The PDK used here is IHP SG13G2 with a modified .lib file: the timing, capacitance and power values were changed, while the .lef, .gds and wire RC files are unchanged. All results below are for the modified .lib, and differ from what the original PDK gives.

==> src/rtl/char_lcd_bus.sv <==
`default_nettype none
// ==========================================================================
// Module   : char_lcd_bus
// Purpose  : HD44780/WS0010 character-display bus engine timed in clk_48mhz cycles.
// Revision : 1.0
// ==========================================================================
module char_lcd_bus #(
  parameter int BUS_WIDTH    = 8,
  parameter int SETUP_CYCLES = 4,
  parameter int E_CYCLES     = 24,
  parameter int HOLD_CYCLES  = 24,
  parameter int POR_CYCLES   = 2400000,
  parameter int BUSY_TIMEOUT = 4096
) (
  input  logic       clk_48mhz,
  input  logic       reset,
  input  logic       cmd_valid,
  output logic       cmd_ready,
  input  logic       cmd_rs,
  input  logic       cmd_read,
  input  logic       cmd_poll,
  input  logic       cmd_nibble,
  input  logic [7:0] cmd_data,
  output logic       rsp_valid,
  output logic [7:0] rsp_data,
  output logic       timeout,
  output logic       lcd_rs,
  output logic       lcd_rw,
  output logic       lcd_e,
  output logic [7:0] db_out,
  output logic       db_oe,
  input  logic [7:0] db_in
);

  localparam int MAX_SE = (SETUP_CYCLES > E_CYCLES) ? SETUP_CYCLES : E_CYCLES;
  localparam int MAX_HP = (HOLD_CYCLES > POR_CYCLES) ? HOLD_CYCLES : POR_CYCLES;
  localparam int MAX_C  = (MAX_SE > MAX_HP) ? MAX_SE : MAX_HP;
  localparam int CW     = $clog2(MAX_C + 1);
  localparam int PW     = $clog2(BUSY_TIMEOUT + 1);

  localparam logic [CW-1:0] SETUP_LAST = CW'(SETUP_CYCLES - 1);
  localparam logic [CW-1:0] E_LAST     = CW'(E_CYCLES - 1);
  localparam logic [CW-1:0] HOLD_LAST  = CW'(HOLD_CYCLES - 1);
  localparam logic [CW-1:0] POR_LAST   = CW'(POR_CYCLES - 1);
  localparam logic [PW-1:0] POLL_LAST  = PW'(BUSY_TIMEOUT - 1);
  localparam bit            NARROW     = (BUS_WIDTH == 4);

  typedef enum logic [2:0] {
    S_POR   = 3'd0,
    S_IDLE  = 3'd1,
    S_SETUP = 3'd2,
    S_EHI   = 3'd3,
    S_ELO   = 3'd4
  } state_t;

  state_t        r_state;
  logic [CW-1:0] r_cnt;
  logic [PW-1:0] r_polls;
  logic          r_read;
  logic          r_poll;
  logic          r_nibble;
  logic          r_polling;
  logic          r_strobe;
  logic          r_busy;
  logic [7:0]    r_data;
  logic [7:0]    r_rbuf;

  logic [7:0]    w_din;
  logic [7:0]    w_first;
  logic          w_last_strobe;

  // In 4-bit mode only the upper pad nibble is wired to the display.
  assign w_din         = NARROW ? {db_in[7:4], 4'h0} : db_in;
  assign w_first       = NARROW ? {cmd_data[7:4], 4'h0} : cmd_data;
  assign w_last_strobe = r_strobe || !NARROW || (r_nibble && !r_polling);
  assign cmd_ready     = (r_state == S_IDLE);

  always_ff @(posedge clk_48mhz) begin
    if (reset) begin
      r_state   <= S_POR;
      r_cnt     <= '0;
      r_polls   <= '0;
      r_read    <= 1'b0;
      r_poll    <= 1'b0;
      r_nibble  <= 1'b0;
      r_polling <= 1'b0;
      r_strobe  <= 1'b0;
      r_busy    <= 1'b0;
      r_data    <= 8'h00;
      r_rbuf    <= 8'h00;
      rsp_valid <= 1'b0;
      rsp_data  <= 8'h00;
      timeout   <= 1'b0;
      lcd_rs    <= 1'b0;
      lcd_rw    <= 1'b1;
      lcd_e     <= 1'b0;
      db_out    <= 8'h00;
      db_oe     <= 1'b0;
    end else begin
      rsp_valid <= 1'b0;
      case (r_state)
        S_POR: begin
          if (r_cnt == POR_LAST) begin
            r_state <= S_IDLE;
            r_cnt   <= '0;
          end else begin
            r_cnt <= r_cnt + 1'b1;
          end
        end

        S_IDLE: begin
          if (cmd_valid) begin
            r_read    <= cmd_read;
            r_poll    <= cmd_poll;
            r_nibble  <= NARROW && cmd_nibble;
            r_data    <= cmd_data;
            r_rbuf    <= 8'h00;
            r_polling <= 1'b0;
            r_strobe  <= 1'b0;
            timeout   <= 1'b0;
            lcd_rs    <= cmd_rs;
            lcd_rw    <= cmd_read;
            db_oe     <= !cmd_read;
            db_out    <= w_first;
            r_cnt     <= '0;
            r_state   <= S_SETUP;
          end
        end

        S_SETUP: begin
          if (r_cnt == SETUP_LAST) begin
            r_cnt   <= '0;
            lcd_e   <= 1'b1;
            r_state <= S_EHI;
          end else begin
            r_cnt <= r_cnt + 1'b1;
          end
        end

        S_EHI: begin
          if (r_cnt == E_LAST) begin
            r_cnt   <= '0;
            lcd_e   <= 1'b0;
            r_state <= S_ELO;
            // Bus is sampled on the last cycle E is high.
            if (!r_strobe) begin
              r_busy <= w_din[7];
              r_rbuf <= w_din;
            end else begin
              r_rbuf[3:0] <= w_din[7:4];
            end
          end else begin
            r_cnt <= r_cnt + 1'b1;
          end
        end

        S_ELO: begin
          if (r_cnt == HOLD_LAST) begin
            r_cnt <= '0;
            if (!w_last_strobe) begin
              r_strobe <= 1'b1;
              db_out   <= r_polling ? 8'h00 : {r_data[3:0], 4'h0};
              r_state  <= S_SETUP;
            end else begin
              r_strobe <= 1'b0;
              if (!r_polling && r_read) begin
                rsp_valid <= 1'b1;
                rsp_data  <= r_rbuf;
              end
              if ((!r_polling && r_poll && !r_nibble) ||
                  (r_polling && r_busy && r_polls != POLL_LAST)) begin
                r_polls   <= r_polling ? r_polls + 1'b1 : '0;
                r_polling <= 1'b1;
                lcd_rs    <= 1'b0;
                lcd_rw    <= 1'b1;
                db_oe     <= 1'b0;
                db_out    <= 8'h00;
                r_state   <= S_SETUP;
              end else begin
                if (r_polling && r_busy) begin
                  timeout <= 1'b1;
                end
                r_polling <= 1'b0;
                lcd_rs    <= 1'b0;
                lcd_rw    <= 1'b1;
                db_oe     <= 1'b0;
                r_state   <= S_IDLE;
              end
            end
          end else begin
            r_cnt <= r_cnt + 1'b1;
          end
        end

        default: r_state <= S_POR;
      endcase
    end
  end

endmodule
`default_nettype wire

==> config.mk <==
export PLATFORM = ihp-sg13g2
export DESIGN_NAME = char_lcd_bus
export DESIGN_NICKNAME = d
export VERILOG_FILES = /design/src/rtl/char_lcd_bus.sv
export SDC_FILE = /design/constraint.sdc
export NUM_CORES = 1
export LEC_CHECK = 0
export ABC_AREA = 1
export BUFFER_PORTS_ARGS = -buffer_cell sg13g2_buf_2
export CAP_MARGIN = 20
export CORE_AREA = 18 18 125 128
export CTS_CLUSTER_DIAMETER = 200
export DETAILED_ROUTE_END_ITERATION = 8
export DIE_AREA = 0 0 143 146
export LIB_FILES = /design/modified/sg13g2_stdcell_typ_1p20V_25C.lib
export PLACE_DENSITY = 0.82
export SYNTH_ARGS = -nofsm -noshare
export SYNTH_HDL_FRONTEND = slang
export SYNTH_SLANG_ARGS = --single-unit
==> constraint.sdc <==
create_clock -name clk_48mhz -period 3.2 [get_ports clk_48mhz]
set_clock_uncertainty 0.1 [all_clocks]
set_input_delay 0.64 -clock clk_48mhz [delete_from_list [all_inputs] [get_ports clk_48mhz]]
set_output_delay 0.64 -clock clk_48mhz [all_outputs]
set_load 0.02 [all_outputs]
==> ihp-sg13g2_excerpts/config.mk <==
# From ihp-sg13g2/config.mk (excerpt)
# The design's config.mk overrides what is set with ?=.
export DONT_USE_CELLS += \
sg13g2_lgcp_1 \
sg13g2_sighold \
sg13g2_slgcp_1 \
sg13g2_dfrbp_2
export CORE_MARGIN ?= 17.5
export PLACE_DENSITY ?= 0.65
export MIN_ROUTING_LAYER    ?= Metal2
export MAX_ROUTING_LAYER    ?= Metal5
==> ihp-sg13g2_excerpts/tech.lef <==
# From ihp-sg13g2/lef/sg13g2_tech.lef (excerpt)
LAYER Metal2
  TYPE ROUTING ;
  DIRECTION VERTICAL ;
  PITCH 0.48 ;
  WIDTH 0.20 ;
END Metal2
LAYER Metal3
  TYPE ROUTING ;
  DIRECTION HORIZONTAL ;
  PITCH 0.42 ;
  WIDTH 0.20 ;
END Metal3
LAYER Metal4
  TYPE ROUTING ;
  DIRECTION VERTICAL ;
  PITCH 0.48 ;
  WIDTH 0.20 ;
END Metal4
LAYER Metal5
  TYPE ROUTING ;
  DIRECTION HORIZONTAL ;
  PITCH 0.42 ;
  WIDTH 0.20 ;
END Metal5
# From ihp-sg13g2/lef/sg13g2_stdcell.lef (excerpt)
SITE CoreSite
  CLASS CORE ;
  SIZE 0.48 BY 3.78 ;
END CoreSite
==> ihp-sg13g2_excerpts/setRC.tcl <==
# From ihp-sg13g2/setRC.tcl (excerpt)
# kohm/um and pF/um, for estimates until the routed wires are extracted.
set_layer_rc -layer Metal2 -resistance 2.53519E-03 -capacitance 1.69121E-04
set_layer_rc -layer Metal3 -resistance 1.54329E-03 -capacitance 1.82832E-04
set_layer_rc -layer Metal4 -resistance 6.31424E-04 -capacitance 1.66454E-04
set_layer_rc -layer Metal5 -resistance 6.84051E-04 -capacitance 8.57431E-05
set_wire_rc -signal -resistance 2.07259E-03 -capacitance 1.73072E-04
set_wire_rc -clock -resistance 2.48603E-03 -capacitance 1.44812E-04
==> ihp-sg13g2_excerpts/modified/cells.lib <==
/* modified .lib (not the original values) */
/* Excerpt of the modified library that the flow read. It holds, for a selection of cell families,
   the type with the most instances after synthesis of run 1. Some cells of the worst setup path
   after layout of run 1 are included. Some of that path's arcs have their delay table, with only
   the index points near the path's slews and loads. Further tables are examples, with their first
   few index points only. Other cells, attributes and tables are omitted. */
/* /design/modified/sg13g2_stdcell_typ_1p20V_25C.lib (modified) */
library (sg13g2_stdcell_typ_1p20V_25C) {
  delay_model : table_lookup;
  capacitive_load_unit (1,pf);
  leakage_power_unit : "1pW";
  time_unit : "1ns";
  voltage_unit : "1V";
  input_threshold_pct_fall : 50;
  input_threshold_pct_rise : 50;
  nom_voltage : 1.2;
  output_threshold_pct_fall : 50;
  output_threshold_pct_rise : 50;
  slew_lower_threshold_pct_fall : 20;
  slew_lower_threshold_pct_rise : 20;
  slew_upper_threshold_pct_fall : 80;
  slew_upper_threshold_pct_rise : 80;
  power_lut_template (POWER_7x7ds1) {
    variable_1 : input_transition_time;
    variable_2 : total_output_net_capacitance;
  }
  lu_table_template (TIMING_DELAY_7x7ds1) {
    variable_1 : input_net_transition;
    variable_2 : total_output_net_capacitance;
  }
  power_lut_template (passive_POWER_7x1ds1) {
    variable_1 : input_transition_time;
  }
  cell (sg13g2_a21oi_1) {
    area : 9.072;
    cell_leakage_power : 60.6728;
    pin (Y) {
      direction : "output";
      function : "!((A1*A2)+B1)";
      timing () {
        related_pin : "A2";
        timing_sense : negative_unate;
        timing_type : combinational;
        cell_rise (TIMING_DELAY_7x7ds1) {
          index_1 ("0.0186, 0.0966");
          index_2 ("0.001, 0.0234, 0.039");
          values ( \
            "0.0434069, 0.147296, 0.21867", \
            "0.0656684, 0.173513, 0.244999" \
          );
        }
      }
    }
    pin (A1) {
      direction : "input";
      capacitance : 0.00274267;
    }
    pin (A2) {
      direction : "input";
      capacitance : 0.00277504;
    }
    pin (B1) {
      direction : "input";
      capacitance : 0.00261924;
    }
  }
  cell (sg13g2_and2_1) {
    area : 9.072;
    cell_leakage_power : 79.8138;
    pin (X) {
      direction : "output";
      function : "(A*B)";
      timing () {
        related_pin : "A";
        timing_sense : positive_unate;
        timing_type : combinational;
        cell_rise (TIMING_DELAY_7x7ds1) {
          index_1 ("0.0186, 0.0966, 0.174");
          index_2 ("0.001, 0.0234");
          values ( \
            "0.0450823, 0.0918558", \
            "0.0669713, 0.114407", \
            "0.0813355, 0.129333" \
          );
        }
      }
    }
    pin (A) {
      direction : "input";
      capacitance : 0.00241543;
    }
    pin (B) {
      direction : "input";
      capacitance : 0.00240931;
    }
  }
  cell (sg13g2_buf_1) {
    area : 7.2576;
    cell_leakage_power : 60.6744;
    pin (X) {
      direction : "output";
      function : "A";
    }
    pin (A) {
      direction : "input";
      capacitance : 0.00185598;
    }
  }
  cell (sg13g2_buf_2) {
    area : 9.072;
    pin (X) {
      direction : "output";
      function : "A";
      timing () {
        related_pin : "A";
        timing_sense : positive_unate;
        timing_type : combinational;
        cell_fall (TIMING_DELAY_7x7ds1) {
          index_1 ("0.0186, 0.0966");
          index_2 ("0.001, 0.0468");
          values ( \
            "0.0384601, 0.0772178", \
            "0.0613171, 0.100894" \
          );
        }
      }
    }
    pin (A) {
      direction : "input";
      capacitance : 0.00214779;
    }
  }
  cell (sg13g2_dfrbpq_1) {
    area : 48.9888;
    cell_leakage_power : 260.363;
    pin (Q) {
      direction : "output";
      function : "IQ";
      timing () {
        related_pin : "CLK";
        timing_sense : non_unate;
        timing_type : rising_edge;
        cell_rise (TIMING_DELAY_7x7ds1) {
          index_1 ("0.0186, 0.0966, 0.174");
          index_2 ("0.001, 0.0234, 0.039");
          values ( \
            "0.131302, 0.186107, 0.222492", \
            "0.162862, 0.21815, 0.254633", \
            "0.184424, 0.23961, 0.276084" \
          );
        }
      }
    }
    pin (CLK) {
      direction : "input";
      capacitance : 0.00221574;
      internal_power () {
        rise_power (passive_POWER_7x1ds1) {
          index_1 ("0.0186, 0.0966, 0.174");
          values ( \
            "0.0107154, 0.0103407, 0.0103663" \
          );
        }
      }
    }
    pin (D) {
      direction : "input";
      capacitance : 0.0011357;
    }
    pin (RESET_B) {
      direction : "input";
      capacitance : 0.00406933;
    }
    ff (IQ,IQN) {
      clear : "RESET_B'";
      clocked_on : "CLK";
      next_state : "D";
    }
  }
  cell (sg13g2_inv_1) {
    area : 5.4432;
    cell_leakage_power : 35.2818;
    pin (Y) {
      direction : "output";
      function : "!(A)";
      timing () {
        related_pin : "A";
        timing_sense : negative_unate;
        timing_type : combinational;
        cell_fall (TIMING_DELAY_7x7ds1) {
          index_1 ("0.0966, 0.174, 0.3294");
          index_2 ("0.0234, 0.039");
          values ( \
            "0.09428, 0.124386", \
            "0.121516, 0.156938", \
            "0.162272, 0.207966" \
          );
        }
      }
      internal_power () {
        related_pin : "A";
        rise_power (POWER_7x7ds1) {
          index_1 ("0.0186, 0.0966");
          index_2 ("0.001, 0.0234");
          values ( \
            "0.00101731, 0.0013082", \
            "0.00101701, 0.00114627" \
          );
        }
      }
    }
    pin (A) {
      direction : "input";
      capacitance : 0.00301082;
    }
  }
  cell (sg13g2_nand2_1) {
    area : 7.2576;
    cell_leakage_power : 41.4353;
    pin (Y) {
      direction : "output";
      function : "!(A*B)";
      timing () {
        related_pin : "A";
        timing_sense : negative_unate;
        timing_type : combinational;
        cell_rise (TIMING_DELAY_7x7ds1) {
          index_1 ("0.0186, 0.0966, 0.174");
          index_2 ("0.001, 0.0234");
          values ( \
            "0.0195375, 0.0746999", \
            "0.0375868, 0.111381", \
            "0.0465942, 0.140445" \
          );
        }
      }
    }
    pin (A) {
      direction : "input";
      capacitance : 0.00230874;
    }
    pin (B) {
      direction : "input";
      capacitance : 0.0023825;
    }
  }
  cell (sg13g2_nor2_1) {
    area : 7.2576;
    cell_leakage_power : 48.0956;
    pin (Y) {
      direction : "output";
      function : "!(A+B)";
      timing () {
        related_pin : "B";
        timing_sense : negative_unate;
        timing_type : combinational;
        cell_rise (TIMING_DELAY_7x7ds1) {
          index_1 ("0.0186, 0.0966");
          index_2 ("0.0234, 0.039");
          values ( \
            "0.107446, 0.165105", \
            "0.13004, 0.187764" \
          );
        }
      }
      internal_power () {
        related_pin : "B";
        rise_power (POWER_7x7ds1) {
          index_1 ("0.0186, 0.0966");
          index_2 ("0.001, 0.0234");
          values ( \
            "0.00156733, 0.00186049", \
            "0.0015088, 0.00168276" \
          );
        }
      }
    }
    pin (A) {
      direction : "input";
      capacitance : 0.00377044;
    }
    pin (B) {
      direction : "input";
      capacitance : 0.00361963;
    }
  }
  cell (sg13g2_o21ai_1) {
    area : 9.072;
    cell_leakage_power : 140.57;
    pin (Y) {
      direction : "output";
      function : "!((A1+A2)*B1)";
      timing () {
        related_pin : "A1";
        timing_sense : negative_unate;
        timing_type : combinational;
        cell_rise (TIMING_DELAY_7x7ds1) {
          index_1 ("0.0186, 0.0966");
          index_2 ("0.001, 0.0234");
          values ( \
            "0.0454522, 0.152066", \
            "0.0648368, 0.174102" \
          );
        }
      }
    }
    pin (A1) {
      direction : "input";
      capacitance : 0.0030344;
    }
    pin (A2) {
      direction : "input";
      capacitance : 0.00300654;
    }
    pin (B1) {
      direction : "input";
      capacitance : 0.00288867;
    }
  }
  cell (sg13g2_or4_1) {
    area : 14.5152;
    cell_leakage_power : 109.216;
    pin (X) {
      direction : "output";
      function : "(A+B+C+D)";
      timing () {
        related_pin : "A";
        timing_sense : positive_unate;
        timing_type : combinational;
        cell_rise (TIMING_DELAY_7x7ds1) {
          index_1 ("0.0186, 0.0966");
          index_2 ("0.001, 0.0234");
          values ( \
            "0.041881, 0.0850584", \
            "0.0685906, 0.111673" \
          );
        }
      }
    }
    pin (A) {
      direction : "input";
      capacitance : 0.00300191;
    }
    pin (B) {
      direction : "input";
      capacitance : 0.00289669;
    }
    pin (C) {
      direction : "input";
      capacitance : 0.00285869;
    }
    pin (D) {
      direction : "input";
      capacitance : 0.00276346;
    }
  }
  cell (sg13g2_tiehi) {
    area : 7.2576;
    cell_leakage_power : 54.5821;
    pin (L_HI) {
      direction : "output";
      function : "1";
    }
  }
  cell (sg13g2_xnor2_1) {
    area : 14.5152;
    cell_leakage_power : 169.447;
    pin (Y) {
      direction : "output";
      function : "!(A^B)";
      timing () {
        related_pin : "A";
        timing_sense : non_unate;
        timing_type : combinational;
        cell_rise (TIMING_DELAY_7x7ds1) {
          index_1 ("0.0186, 0.0966");
          index_2 ("0.001, 0.0234");
          values ( \
            "0.041341, 0.141675", \
            "0.0622727, 0.166123" \
          );
        }
      }
    }
    pin (A) {
      direction : "input";
      capacitance : 0.00505961;
    }
    pin (B) {
      direction : "input";
      capacitance : 0.00457948;
    }
  }
}
Results with the modified .lib:
## After elaboration in Yosys (flattened, before gate mapping)

Index checks and enable logic that the tools add are counted.

| word-level totals | value |
|---|---|
| register bits after elaboration | 73 |
| input bits | 23 |
| word-level logic and storage cells | 108 |

| operators by class | value |
|---|---|
| add/subtract/negate cells | 2 |
| eq/ne operators | 17 |
| mux-type cells | 42 |
| bitwise operators | 3 |
| reductions and logical operators | 26 |

Operators with widths:

| kind | count |
|---|---|
| 22-bit two-way mux | 4 |
| 22-bit one-hot mux with 4 select lines | 1 |
| 8-bit two-way mux | 5 |
| 8-bit one-hot mux with 2 select lines | 2 |
| 22-bit by 1-bit adder with 22-bit output (second input constant) | 1 |
| 22-bit by 2-bit equality test with 1-bit output (second input constant) | 1 |
| 22-bit equality test (second input constant) | 1 |
| 22-bit by 5-bit equality test with 1-bit output (second input constant) | 1 |
| 2-bit inequality test (second input constant) | 9 |
| 3-bit AND reduction | 6 |
| 3-bit two-way mux | 5 |
| 3-bit one-hot mux with 5 select lines | 1 |
| 1-bit one-hot mux with 2 select lines | 7 |
| 13-bit by 1-bit adder with 13-bit output (second input constant) | 1 |
| 1-bit two-way mux | 13 |
| 13-bit two-way mux | 1 |
| 13-bit by 12-bit inequality test with 1-bit output (second input constant) | 1 |
| 5-bit AND reduction | 2 |
| 4-bit two-way mux | 2 |
| 4-bit AND reduction | 2 |
| 3-bit by 2-bit equality test with 1-bit output (second input constant) | 2 |
| 2-bit nonzero test | 3 |
| 1-bit logical AND | 4 |
| 2-bit AND reduction | 2 |
| other kinds (10) | 13 |

## Longest topological paths before layout

Gate-level depths: netlist of run 1.

| depth | value |
|---|---|
| depth in word-level cells | 6 |
| mapped depth | 12 |
| gate-level depth less buffers | 12 |

## Worst setup path after synthesis of run 1

OpenSTA, ideal clock, no wires.

| timing | value |
|---|---|
| kind | in2reg |
| from | input cmd_valid |
| to | register r_cnt[7] |
| data arrival time | 1.109 ns |
| required time | 2.998 ns |
| slack | 1.889 ns |
| cell stages on the path | 7 |
| path buffers | 1 |
| path through | a21oi_1 -> buf_1 -> nor4_1 -> and2_1 -> and2_1 -> nor2_1 -> nor3_1 |

| between the ends | value |
|---|---|
| longest elaborated chain between the ends | 2 |

Ends and longest elaborated chain:

| item | line | RTL |
|---|---|---|
| start, declared | 17 | `input logic cmd_valid,` |
| 2-bit inequality test (no source line) | - |  |
| 2-bit AND reduction (no source line) | - |  |
| end signal, assigned | 107 | `r_cnt <= r_cnt + 1'b1;` |
| end signal, assigned | 136 | `r_cnt <= r_cnt + 1'b1;` |
| end signal, assigned | 153 | `r_cnt <= r_cnt + 1'b1;` |
| end, declared | 57 | `logic [CW-1:0] r_cnt;` |

Every way passes these cells.
A chain may end at the register's enable or synchronous reset.

## Worst setup path in the final report of run 1

| timing | value |
|---|---|
| from | input cmd_valid |
| to | register r_cnt[5] |

Same word-level chain as after synthesis.

## Cells and area after synthesis of run 1, for the excerpt's cell types

Instances and area:

| cell | count | total area (sq um) |
|---|---|---|
| nor2_1 | 97 | 704.0 |
| dfrbpq_1 | 72 | 3527.2 |
| inv_1 | 54 | 293.9 |
| nand2_1 | 27 | 196.0 |
| o21ai_1 | 26 | 235.9 |
| a21oi_1 | 24 | 217.7 |
| buf_1 | 10 | 72.6 |
| and2_1 | 9 | 81.6 |
| or4_1 | 1 | 14.5 |
| xnor2_1 | 1 | 14.5 |
| tiehi | 1 | 7.3 |
| types not in the excerpt (16) | 126 | 1278.8 |
| all cells | 448 | 6644.0 |

## Worst setup path after layout of run 1, arc by arc

Extracted parasitics: loads include the wires, and delays are computed at the effective capacitance, not at the whole load.

| start of the path | value |
|---|---|
| kind | in2reg |
| input arrival | 0.6400 ns |

Arcs:

| cell | pins | transitions | wire delay to the input (ns) | input slew (ns) | fanout | load capacitance (pF) | cell delay (ns) | output arrival (ns) |
|---|---|---|---|---|---|---|---|---|
| buf_2 | A -> X | fall -> fall | 0.0000 | 0.0001 | 2 | 0.0116 | 0.0418 | 0.6819 |
| a21oi_1 | A2 -> Y | fall -> rise | 0.0002 | 0.0186 | 7 | 0.0319 | 0.1860 | 0.8681 |
| buf_1 | A -> X | rise -> rise | 0.0003 | 0.2224 | 5 | 0.0276 | 0.1210 | 0.9894 |
| nor2_1 | B -> Y | rise -> fall | 0.0005 | 0.0752 | 6 | 0.0355 | 0.0864 | 1.0763 |
| nor2_1 | B -> Y | fall -> rise | 0.0003 | 0.0764 | 6 | 0.0268 | 0.1365 | 1.2131 |
| inv_1 | A -> Y | rise -> fall | 0.0005 | 0.1489 | 5 | 0.0331 | 0.1333 | 1.3470 |
| nor3_1 | A -> Y | fall -> rise | 0.0002 | 0.1021 | 1 | 0.0034 | 0.0798 | 1.4270 |

| at the end point | value |
|---|---|
| data arrival time | 1.4270 ns |
| required time | 3.1787 ns |
| slack | 1.7517 ns |

Results with the modified .lib:
==> results of run 1 <==
## flip-flops by register name (all words and copies together), names as in the netlist, 3 cells and up
name	cells
r_rbuf	8
rsp_data	8
r_polls	13
r_cnt	22
db_out	8
r_state	3
## through the flow
| step | power, mW | hold slack (ns) | instances |
|---|---|---|---|
| after floorplan | 1.214 | 0.1069 | 519 |
| after global routing | 1.787 | 0.1398 | 593 |
| after CTS | 1.744 | 0.1284 | 593 |
| final | 1.733 | 0.1301 | 593 |
| after detailed placement | 1.225 | 0.1241 | 568 |
| after global placement | 1.225 | 0.1177 | 568 |
## final timing paths
kind | start | end | slack [ns] | depth (start not counted)
worst min-delay path | r_rbuf[3] | rsp_data[3] | 0.13 | 2
worst max-delay path | cmd_valid | r_cnt[5] | 1.75 | 7
worst max register to register | r_cnt[19] | rsp_data[1] | 1.80 | 11
worst min register to register | r_rbuf[3] | rsp_data[3] | 0.13 | 2
## synth_stat cells
cell type,n,area (um^2)
a21oi_1,24,217.7
a21oi_2,6,87.09
a22oi_1,10,108.5
and2_1,9,81.65
and3_1,3,38.10
buf_1,10,72.58
buf_4,1,14.52
buf_8,1,23.59
dfrbpq_1,72,3527
inv_1,54,293.9
inv_2,1,7.258
nand2_1,27,196.0
nand2_2,2,21.77
nand2b_1,1,9.072
nand3_1,10,90.72
nand4_1,4,43.55
nor2_1,97,704.0
nor2_2,2,21.77
nor2b_1,33,299.4
nor2b_2,1,12.70
nor3_1,42,381.0
nor3_2,4,65.32
nor4_1,5,54.43
o21ai_1,26,235.9
or4_1,1,14.52
tiehi,1,7.258
xnor2_1,1,14.52
## logic make-up after synthesis
family          after synthesis  synth area share, %
other cells                   1               0.1092
simple gates                241                30.61
flops                        72                53.09
compound gates               66                9.771
xor+xnor                      1               0.2185
buf+inv                      67                6.199
## tightest hold or removal path, delay by kind of cell, from the launching register on
kind	cells	cell delay, ns
compound gates	1	0.04
buf+inv	1	0.02
flops	1	0.14
## power by group
part	switching, mW	internal [mW]	total (mW)
clock network	0.205	0.307	0.512
registers	0.00129	1.19	1.19
logic	0.0234	0.00939	0.0328
total	0.230	1.50	1.73
## layer usage
layer | track usage, % | routed length (um) | vias to the layer above
Metal5 | 0 | 14 | -
Metal4 | 0.04331 | 480 | 2
Metal3 | 11.37 | 4558 | 98
Metal2 | 22.11 | 6406 | 1388
Metal1 | - | - | 1728
## layout make-up
| cell class | instances | area (um^2) | share of cell area [%] |
|---|---|---|---|
| repair buffers | 61 | 522.5 | 6.503 |
| clock buffers | 25 | 464.5 | 5.780 |
| multi-input cells | 308 | 2698 | 33.57 |
| inverters | 55 | 301.2 | 3.748 |
| tie cells | 72 | 522.5 | 6.503 |
| flip-flops and latches | 72 | 3527 | 43.89 |
==> impl_metrics.py, run 1 <==
metrics = {
    "clock_tree": {
        "cts_root_buffer": "buf_4",
        "clk_path_buf_depth": 2,
        "cts_setup_buffers": 0,
        "path_clk_slew_ns": 0.02,
        "cts_tree": "built",
        "htree_levels": 4,
        "cts-buffers-inserted": 17,
        "cts-resized-gates": 0,
        "cts.sinks": 72,
        "cts_hold_buf": 0,
        "clk_latency_ns": 0.19,
    },
    "hold_path": {
        "hp-class": "register to register",
    },
    "cells_and_area": {
        "layout_commonest_cell": "nor2_1",
        "drive_gt1_share_pct": 14.33,
        "diodes": 0,
        "final_util_pct": 71.25,
        "layout.nets": 610,
        "fillers": 548,
        "mostFrequentLayoutCells": "nor2_1, dfrbpq_1, tiehi",
        "stdcell_area_mm2": 0.008036,
        "area_growth_pct": 20.94,
    },
    "die": {
        "initial_core_util_pct": 58.91,
        "coreArea_mm2": 0.01128,
        "io_pins": 46,
        "rows": 28,
        "die_height_um": 146,
        "dieArea_mm2": 0.02088,
        "nWellTaps": 0,
        "die_w_um": 143,
    },
    "place": {
        "dpl.hpwl_mm": 8.921,
        "gp_congestion": 0.4871,
        "io_buffers": 44,
        "dp_slack_ns": 1.556,
        "post_dp_cell_area_mm2": 0.007571,
    },
    "yosys": {
        "ys_ff_latch": 72,
        "syn_area_mm2": 0.006644,
        "netlist_instances": 448,
        "ys_warn_count": 1,
        "synth-seq-area-share_pct": 53.09,
        "netlist-cell-type-count": 27,
        "syn_avg_cell_area_um2": 14.83,
    },
    "timing": {
        "timing.fmax_mhz": 690.5,
        "finalHoldViolCount": 0,
        "setup_slack_ns": 1.752,
        "rsz0062_at_grt": "false",
        "worst_pin_slew_ns": 0.2224,
        "period_share_pct": 45.26,
        "drv_fanout": 1,
        "setup_violations": 0,
        "slew_headroom_pct": 91.13,
        "finalCriticalPeriod_ns": 1.448,
        "fin_setup_tns_ns": 0,
        "drv_slew": 0,
    },
    "job": {
        "maxCapViolations": 0,
    },
    "critical_path": {
        "crit_arrival_ns": 1.43,
        "critPathKind": "input pin to register",
        "max_stage_delay_ns": 0.19,
        "crit_path_top_delay_cell": "a21oi_1",
        "required_ns": 3.18,
        "worstPathMaxFanout": 7,
        "cp_cell_sequence": "buf_2 -> a21oi_1 -> buf_1 -> nor2_1 -> nor2_1 -> inv_1 -> nor3_1",
        "cp-start-kind": "input pin",
        "critPathTopFamily": "simple AND/OR/NAND/NOR gates",
        "cpMostUsedCell": "nor2_1",
        "end_kind": "register",
        "worst-path-buf-inv": 3,
    },
    "routing": {
        "drt-total-wl_mm": 11.46,
        "first_pass_iters": 4,
        "drt_first_iter_violations": 271,
        "ant_nets": 0,
        "vias": 3216,
        "avgRoutedWirePerCell_um": 19.33,
        "drc": 0,
        "via_per_inst": 5.423,
    },
    "grt": {
        "grt_max_degree": 17,
        "grt_pass1_vias": 3183,
        "gr-total-overflow": 0,
        "track_usage_pct": 8.114,
        "antenna_found_initial": 0,
        "grt_pass1_wl_mm": 19.21,
    },
    "power_and_ir_drop": {
        "ir_drop_mv": 4.253,
        "power.leakage_nw": 190.7,
        "p_per_area_mw_per_mm2": 215.6,
    },
    "outcome": {
        "violations": "max-fanout violations",
        "status": "complete, but fails checks",
    },
}
Note: power is estimated with default switching activity, not from simulation.
==> run 2, diff against run 1 <==
--- a/config.mk
+++ b/config.mk
@@ -8,12 +8,12 @@
 export ABC_AREA = 1
 export BUFFER_PORTS_ARGS = -buffer_cell sg13g2_buf_2
 export CAP_MARGIN = 20
-export CORE_AREA = 18 18 125 128
+export CORE_AREA = 18 18 133 136
 export CTS_CLUSTER_DIAMETER = 200
 export DETAILED_ROUTE_END_ITERATION = 8
-export DIE_AREA = 0 0 143 146
+export DIE_AREA = 0 0 151 154
 export LIB_FILES = /design/modified/sg13g2_stdcell_typ_1p20V_25C.lib
-export PLACE_DENSITY = 0.82
+export PLACE_DENSITY = 0.76
 export SYNTH_ARGS = -nofsm -noshare
 export SYNTH_HDL_FRONTEND = slang
 export SYNTH_SLANG_ARGS = --single-unit
==> constraint.sdc (replaced) <==
create_clock -name clk_48mhz -period 1.23 [get_ports clk_48mhz]
set_clock_uncertainty 0.1 [all_clocks]
set_input_delay 0.246 -clock clk_48mhz [delete_from_list [all_inputs] [get_ports clk_48mhz]]
set_output_delay 0.246 -clock clk_48mhz [all_outputs]
set_load 0.02 [all_outputs]
Results with the modified .lib:
==> impl_metrics.py, run 2 (synthesis gave the netlist of run 1 again) <==
metrics = {
    "routing": {
        "wl_metal4_um": 383,
        "drc": 0,
        "first_pass_iters": 4,
        "avgRoutedWirePerCell_um": 18.97,
        "drt-total-wl_mm": 11.91,
        "drt_first_iter_violations": 143,
        "ant_nets": 0,
        "wl_metal3_mm": 4.894,
        "via_per_inst": 5.146,
        "wl_metal2_mm": 6.634,
        "vias": 3232,
    },
    "power_and_ir_drop": {
        "p_clk_share_pct": 29.8,
        "p_per_area_mw_per_mm2": 541.9,
        "seqPwrFrac_pct": 68.3,
        "power.leakage_nw": 268.9,
        "switching_share_pct": 13.56,
        "p_comb_share_pct": 1.9,
        "p_sw_mw": 0.6136,
        "ir_drop_mv": 4.628,
        "internal-power_mw": 3.912,
    },
    "clock_tree": {
        "cts_hold_buf": 0,
        "cts-buffers-inserted": 17,
        "cts_tree": "built",
        "htree_levels": 4,
        "clk_latency_ns": 0.18,
        "cts_root_buffer": "buf_4",
        "clk_path_buf_depth": 2,
        "path_clk_slew_ns": 0.02,
        "cts.sinks": 72,
    },
    "grt": {
        "grt_pass1_wl_mm": 19.12,
        "grt_pass1_vias": 3255,
        "track_usage_pct": 7.152,
        "gr-total-overflow": 0,
        "grt_max_degree": 17,
        "antenna_found_initial": 0,
    },
    "cells_and_area": {
        "fillers": 685,
        "drive_gt1_share_pct": 16.72,
        "reg.largest.list": "r_cnt (22), r_polls (13)",
        "mostFrequentLayoutCells": "nor2_1, tiehi, dfrbpq_1",
        "diodes": 0,
        "regMostFlops": "r_cnt",
        "layout.nets": 645,
        "layout_commonest_cell": "nor2_1",
        "largest_reg_flops": 22,
        "layoutNonFillerInstCount": 628,
        "area_growth_pct": 25.70,
    },
    "hold_path": {
        "min_from": "reset",
        "min_path_cells": 2,
        "min_to": "r_cnt[19]",
        "hp-class": "input pin to register",
    },
    "die": {
        "dieArea_mm2": 0.02325,
        "die_w_um": 151,
        "io_pins": 46,
        "nWellTaps": 0,
        "initial_core_util_pct": 51.07,
        "die_height_um": 154,
        "rows": 30,
        "coreArea_mm2": 0.01301,
    },
    "place": {
        "io_buffers": 44,
        "gp_congestion": 0.4875,
        "placed_cells": 590,
        "dpl.hpwl_mm": 9.244,
    },
    "critical_path": {
        "crit_arrival_ns": 1.15,
        "end_kind": "register",
        "rrSetupSlack_ns": 0.07,
        "r2r_end": "db_out[7]",
        "rr_worst_depth": 13,
        "required_ns": 1.22,
        "critPathKind": "register to register",
        "worstPathMaxFanout": 5,
        "cp-start-kind": "register",
        "reg2reg_from": "r_cnt[8]",
    },
    "timing": {
        "drv_slew": 0,
        "setup_violations": 0,
        "worst_pin_slew_ns": 0.2129,
        "timing.fmax_mhz": 858.9,
        "fin_setup_tns_ns": 0,
        "slew_headroom_pct": 91.51,
        "drv_fanout": 1,
        "period_share_pct": 94.65,
        "finalHoldViolCount": 0,
        "finalCriticalPeriod_ns": 1.164,
    },
    "outcome": {
        "status": "complete, but fails checks",
        "violations": "max-fanout violations",
    },
    "job": {
        "maxCapViolations": 0,
    },
}
## run 2: cell types whose count changed in the layout (fill, tap and decap cells not counted), moves of 3 or more
cell    change
nor3_2      +3
nor3_1      -3
nor2_2      +3
nor2_1      -3
buf_1      +27
buf_2       +8
## run 2: how the worst max path moves through the flow
stage	startpoint	end	slack (ns)	depth (start not counted)
2_1_floorplan	r_polls[0]	r_polls[2]	0.08	12
5_1_grt	r_cnt[8]	db_out[4]	-0.02	13
6_report	r_cnt[8]	db_out[7]	0.07	13
3_3_place_gp	r_cnt[8]	db_out[1]	0.08	11
4_1_cts	r_polls[0]	db_out[7]	0.02	12
3_5_place_dp	r_polls[0]	db_out[7]	0.02	12
## run 2: stage by stage
| step | total power, mW | setup WS [ns] | instance area (um^2) | utilization, % | hold slack, ns |
|---|---|---|---|---|---|
| 6_report | 4.526 | 0.06578 | 8352 | 64.20 | 0.1012 |
| 5_1_grt | 4.683 | -0.02103 | 8352 | 64.20 | 0.09155 |
| 4_1_cts | 4.559 | 0.01554 | 8205 | 63.07 | 0.09341 |
| 3_3_place_gp | 3.189 | 0.07656 | 7740 | 59.50 | 0.1166 |
| 3_5_place_dp | 3.190 | 0.02221 | 7740 | 59.50 | 0.1204 |
| 2_1_floorplan | 3.158 | 0.08150 | 7160 | - | 0.1069 |
## run 2: layout make-up
type	instances	area, um^2	area share [%]
Clock buffer	25	464.5	5.562
Multi-Input combinational cell	308	2740	32.80
Inverter	55	303.0	3.628
Tie cell	72	522.5	6.257
Sequential cell	72	3531	42.28
Timing Repair Buffer	96	791.1	9.472
## run 2: worst max-delay path: stages, from the launching register on
cell      delay (ns)
dfrbpq_1        0.16
or4_1           0.12
nor2b_1         0.06
nand3_1         0.08
buf_2           0.06
nor2_1          0.05
buf_1           0.06
nor2_1          0.04
nor3_1          0.09
nor2b_2         0.11
buf_1           0.06
nor2b_1         0.02
nor2b_1         0.04
nor2b_1         0.02
## run 2: repair_timing
| item | 4_1_cts | 5_1_grt |
|---|---|---|
| setup buffers | 0 | 13 |
| gates resized for setup | 0 | 12 |
| setup endpoints to repair | 0 | 28 |
## run 2: power by group through the flow
stage	combinational [mW]	clock (mW)	sequential [mW]
final	0.0870	1.35	3.09
after global routing	0.100	1.49	3.09
after CTS	0.0829	1.39	3.09
after detailed placement	0.0827	0	3.11
after global placement	0.0811	0	3.11
after floorplan	0.0509	0	3.11
## run 2: metal layers
| layer | part of all wire [%] | global-route usage, % | vias to the layer above |
|---|---|---|---|
| Metal5 | 0 | 0 | - |
| Metal1 | - | - | 1802 |
| Metal2 | 56 | 18.49 | 1364 |
| Metal3 | 41 | 10.72 | 66 |
| Metal4 | 3.2 | 0.1538 | 0 |
==> run 3, diff against run 2 <==
--- a/config.mk
+++ b/config.mk
@@ -13,7 +13,7 @@
 export DETAILED_ROUTE_END_ITERATION = 8
 export DIE_AREA = 0 0 151 154
 export LIB_FILES = /design/modified/sg13g2_stdcell_typ_1p20V_25C.lib
-export PLACE_DENSITY = 0.76
+export PLACE_DENSITY_LB_ADDON = 0.12
 export SYNTH_ARGS = -nofsm -noshare
 export SYNTH_HDL_FRONTEND = slang
 export SYNTH_SLANG_ARGS = --single-unit
Results with the modified .lib:
==> impl_metrics.py, run 3 (synthesis gave the netlist of run 1 again) <==
metrics = {
    "die": {
        "nWellTaps": 0,
        "initial_core_util_pct": 51.07,
        "rows": 30,
        "io_pins": 46,
        "die_height_um": 154,
        "coreArea_mm2": 0.01301,
        "die_w_um": 151,
        "dieArea_mm2": 0.02325,
    },
    "routing": {
        "wl_metal3_mm": 4.682,
        "via_per_inst": 5.146,
        "ant_nets": 0,
        "drt-total-wl_mm": 11.95,
        "drt_first_iter_violations": 167,
        "wl_metal2_mm": 6.943,
        "first_pass_iters": 4,
        "avgRoutedWirePerCell_um": 18.79,
        "wl_metal4_um": 328,
        "vias": 3273,
        "drc": 0,
    },
    "outcome": {
        "status": "complete, but fails checks",
        "violations": "max-fanout violations",
    },
    "clock_tree": {
        "cts_hold_buf": 0,
        "cts.sinks": 72,
        "cts-buffers-inserted": 17,
        "htree_levels": 4,
        "path_clk_slew_ns": 0.02,
        "clk_path_buf_depth": 2,
        "clk_latency_ns": 0.18,
        "cts_tree": "built",
        "cts_root_buffer": "buf_4",
    },
    "timing": {
        "timing.fmax_mhz": 855.0,
        "slew_headroom_pct": 91.93,
        "setup_violations": 0,
        "drv_slew": 0,
        "finalCriticalPeriod_ns": 1.170,
        "period_share_pct": 95.09,
        "worst_pin_slew_ns": 0.2022,
        "setup_slack_ns": 0.06039,
        "drv_fanout": 1,
        "finalHoldViolCount": 0,
    },
    "cells_and_area": {
        "regMostFlops": "r_cnt",
        "mostFrequentLayoutCells": "nor2_1, tiehi, dfrbpq_1",
        "fillers": 700,
        "final_util_pct": 64.80,
        "largest_reg_flops": 22,
        "diodes": 0,
        "multiInputGateArea_mm2": 0.002756,
        "area_growth_pct": 26.87,
        "reg.largest.list": "r_cnt (22), r_polls (13)",
        "layout.nets": 653,
        "drive_gt1_share_pct": 17.30,
        "seqCellArea_mm2": 0.003531,
        "stdcell_area_mm2": 0.008430,
        "layout_commonest_cell": "nor2_1",
    },
    "job": {
        "maxCapViolations": 0,
    },
    "hold_path": {
        "hp-class": "input pin to register",
        "min_path_cells": 2,
    },
    "grt": {
        "track_usage_pct": 7.178,
        "grt_pass1_wl_mm": 19.26,
        "grt_max_degree": 17,
        "gr-total-overflow": 0,
        "grt_pass1_vias": 3282,
        "antenna_found_initial": 0,
    },
    "critical_path": {
        "end_kind": "register",
        "cp-start-kind": "register",
        "crit_arrival_ns": 1.15,
        "required_ns": 1.21,
        "rr_worst_depth": 14,
        "worstPathMaxFanout": 6,
        "critPathKind": "register to register",
    },
    "power_and_ir_drop": {
        "p_per_area_mw_per_mm2": 537.5,
        "power_mw": 4.531,
        "power.leakage_nw": 264.3,
        "ir_drop_mv": 17.16,
    },
    "place": {
        "dpl.hpwl_mm": 9.080,
        "io_buffers": 44,
        "post_dp_cell_area_mm2": 0.007738,
        "dp_slack_ns": 0.01820,
        "gp_congestion": 0.4808,
    },
}
[run 3: changes by cell type in the layout (fill, tap and decap cells not counted), sizes merged]
cell / before / now
buf: 121 / 129
[run 3: timing repair]
item / in CTS / in global routing
gates resized for setup: 0 / 14
setup buffers: 0 / 22
setup endpoints to repair: 0 / 53
[run 3: layer usage]
metal	share of wire [%]	GRT usage (%)
Metal5	0	0
Metal4	2.7	0
Metal3	39	10.82
Metal2	58	18.63
[run 3: layout make-up]
| type | count | area share [%] |
|---|---|---|
| clock buffer | 25 | 5.510 |
| inverter | 55 | 3.573 |
| tie | 72 | 6.199 |
| timing repair buffer | 104 | 10.14 |
| sequential | 72 | 41.89 |
| multi-input combinational | 308 | 32.69 |
[run 3: metrics by stage]
step | setup TNS (ns) | hold WS, ns | std cells
2_1_floorplan | 0 | 0.1069 | 519
3_3_place_gp | 0 | 0.1195 | 589
3_5_place_dp | 0 | 0.1196 | 589
4_1_cts | 0 | 0.08210 | 614
5_1_grt | -0.2151 | 0.07378 | 636
6_report | 0 | 0.09336 | 636
[run 3: power breakdown]
group / internal (mW) / switching (mW)
Sequential: 3.09 / 0.00321
Combinational: 0.0256 / 0.0604
Clock: 0.798 / 0.555
Total: 3.91 / 0.619
[run 3: final timing paths]
kind,endpoint,slack (ns),startpoint
worst max-delay path,r_polls[11],0.06,r_polls[2]
worst min-delay path,r_cnt[19],0.09,reset
worst max register to register,r_polls[11],0.06,r_polls[2]
worst min register to register,r_cnt[1],0.13,r_cnt[1]
[run 3: critical path: stages, from the launching register on]
cell and delay (ns):
dfrbpq_1 0.15, inv_1 0.06, nor3_2 0.08, nand3_1 0.08
buf_2 0.06, nor3_2 0.05, nand3_1 0.07, buf_2 0.06
nor3_2 0.05, nor2b_2 0.03, nor2_2 0.07, buf_2 0.09
nor3_1 0.04, nor2_1 0.04, nor2b_1 0.05
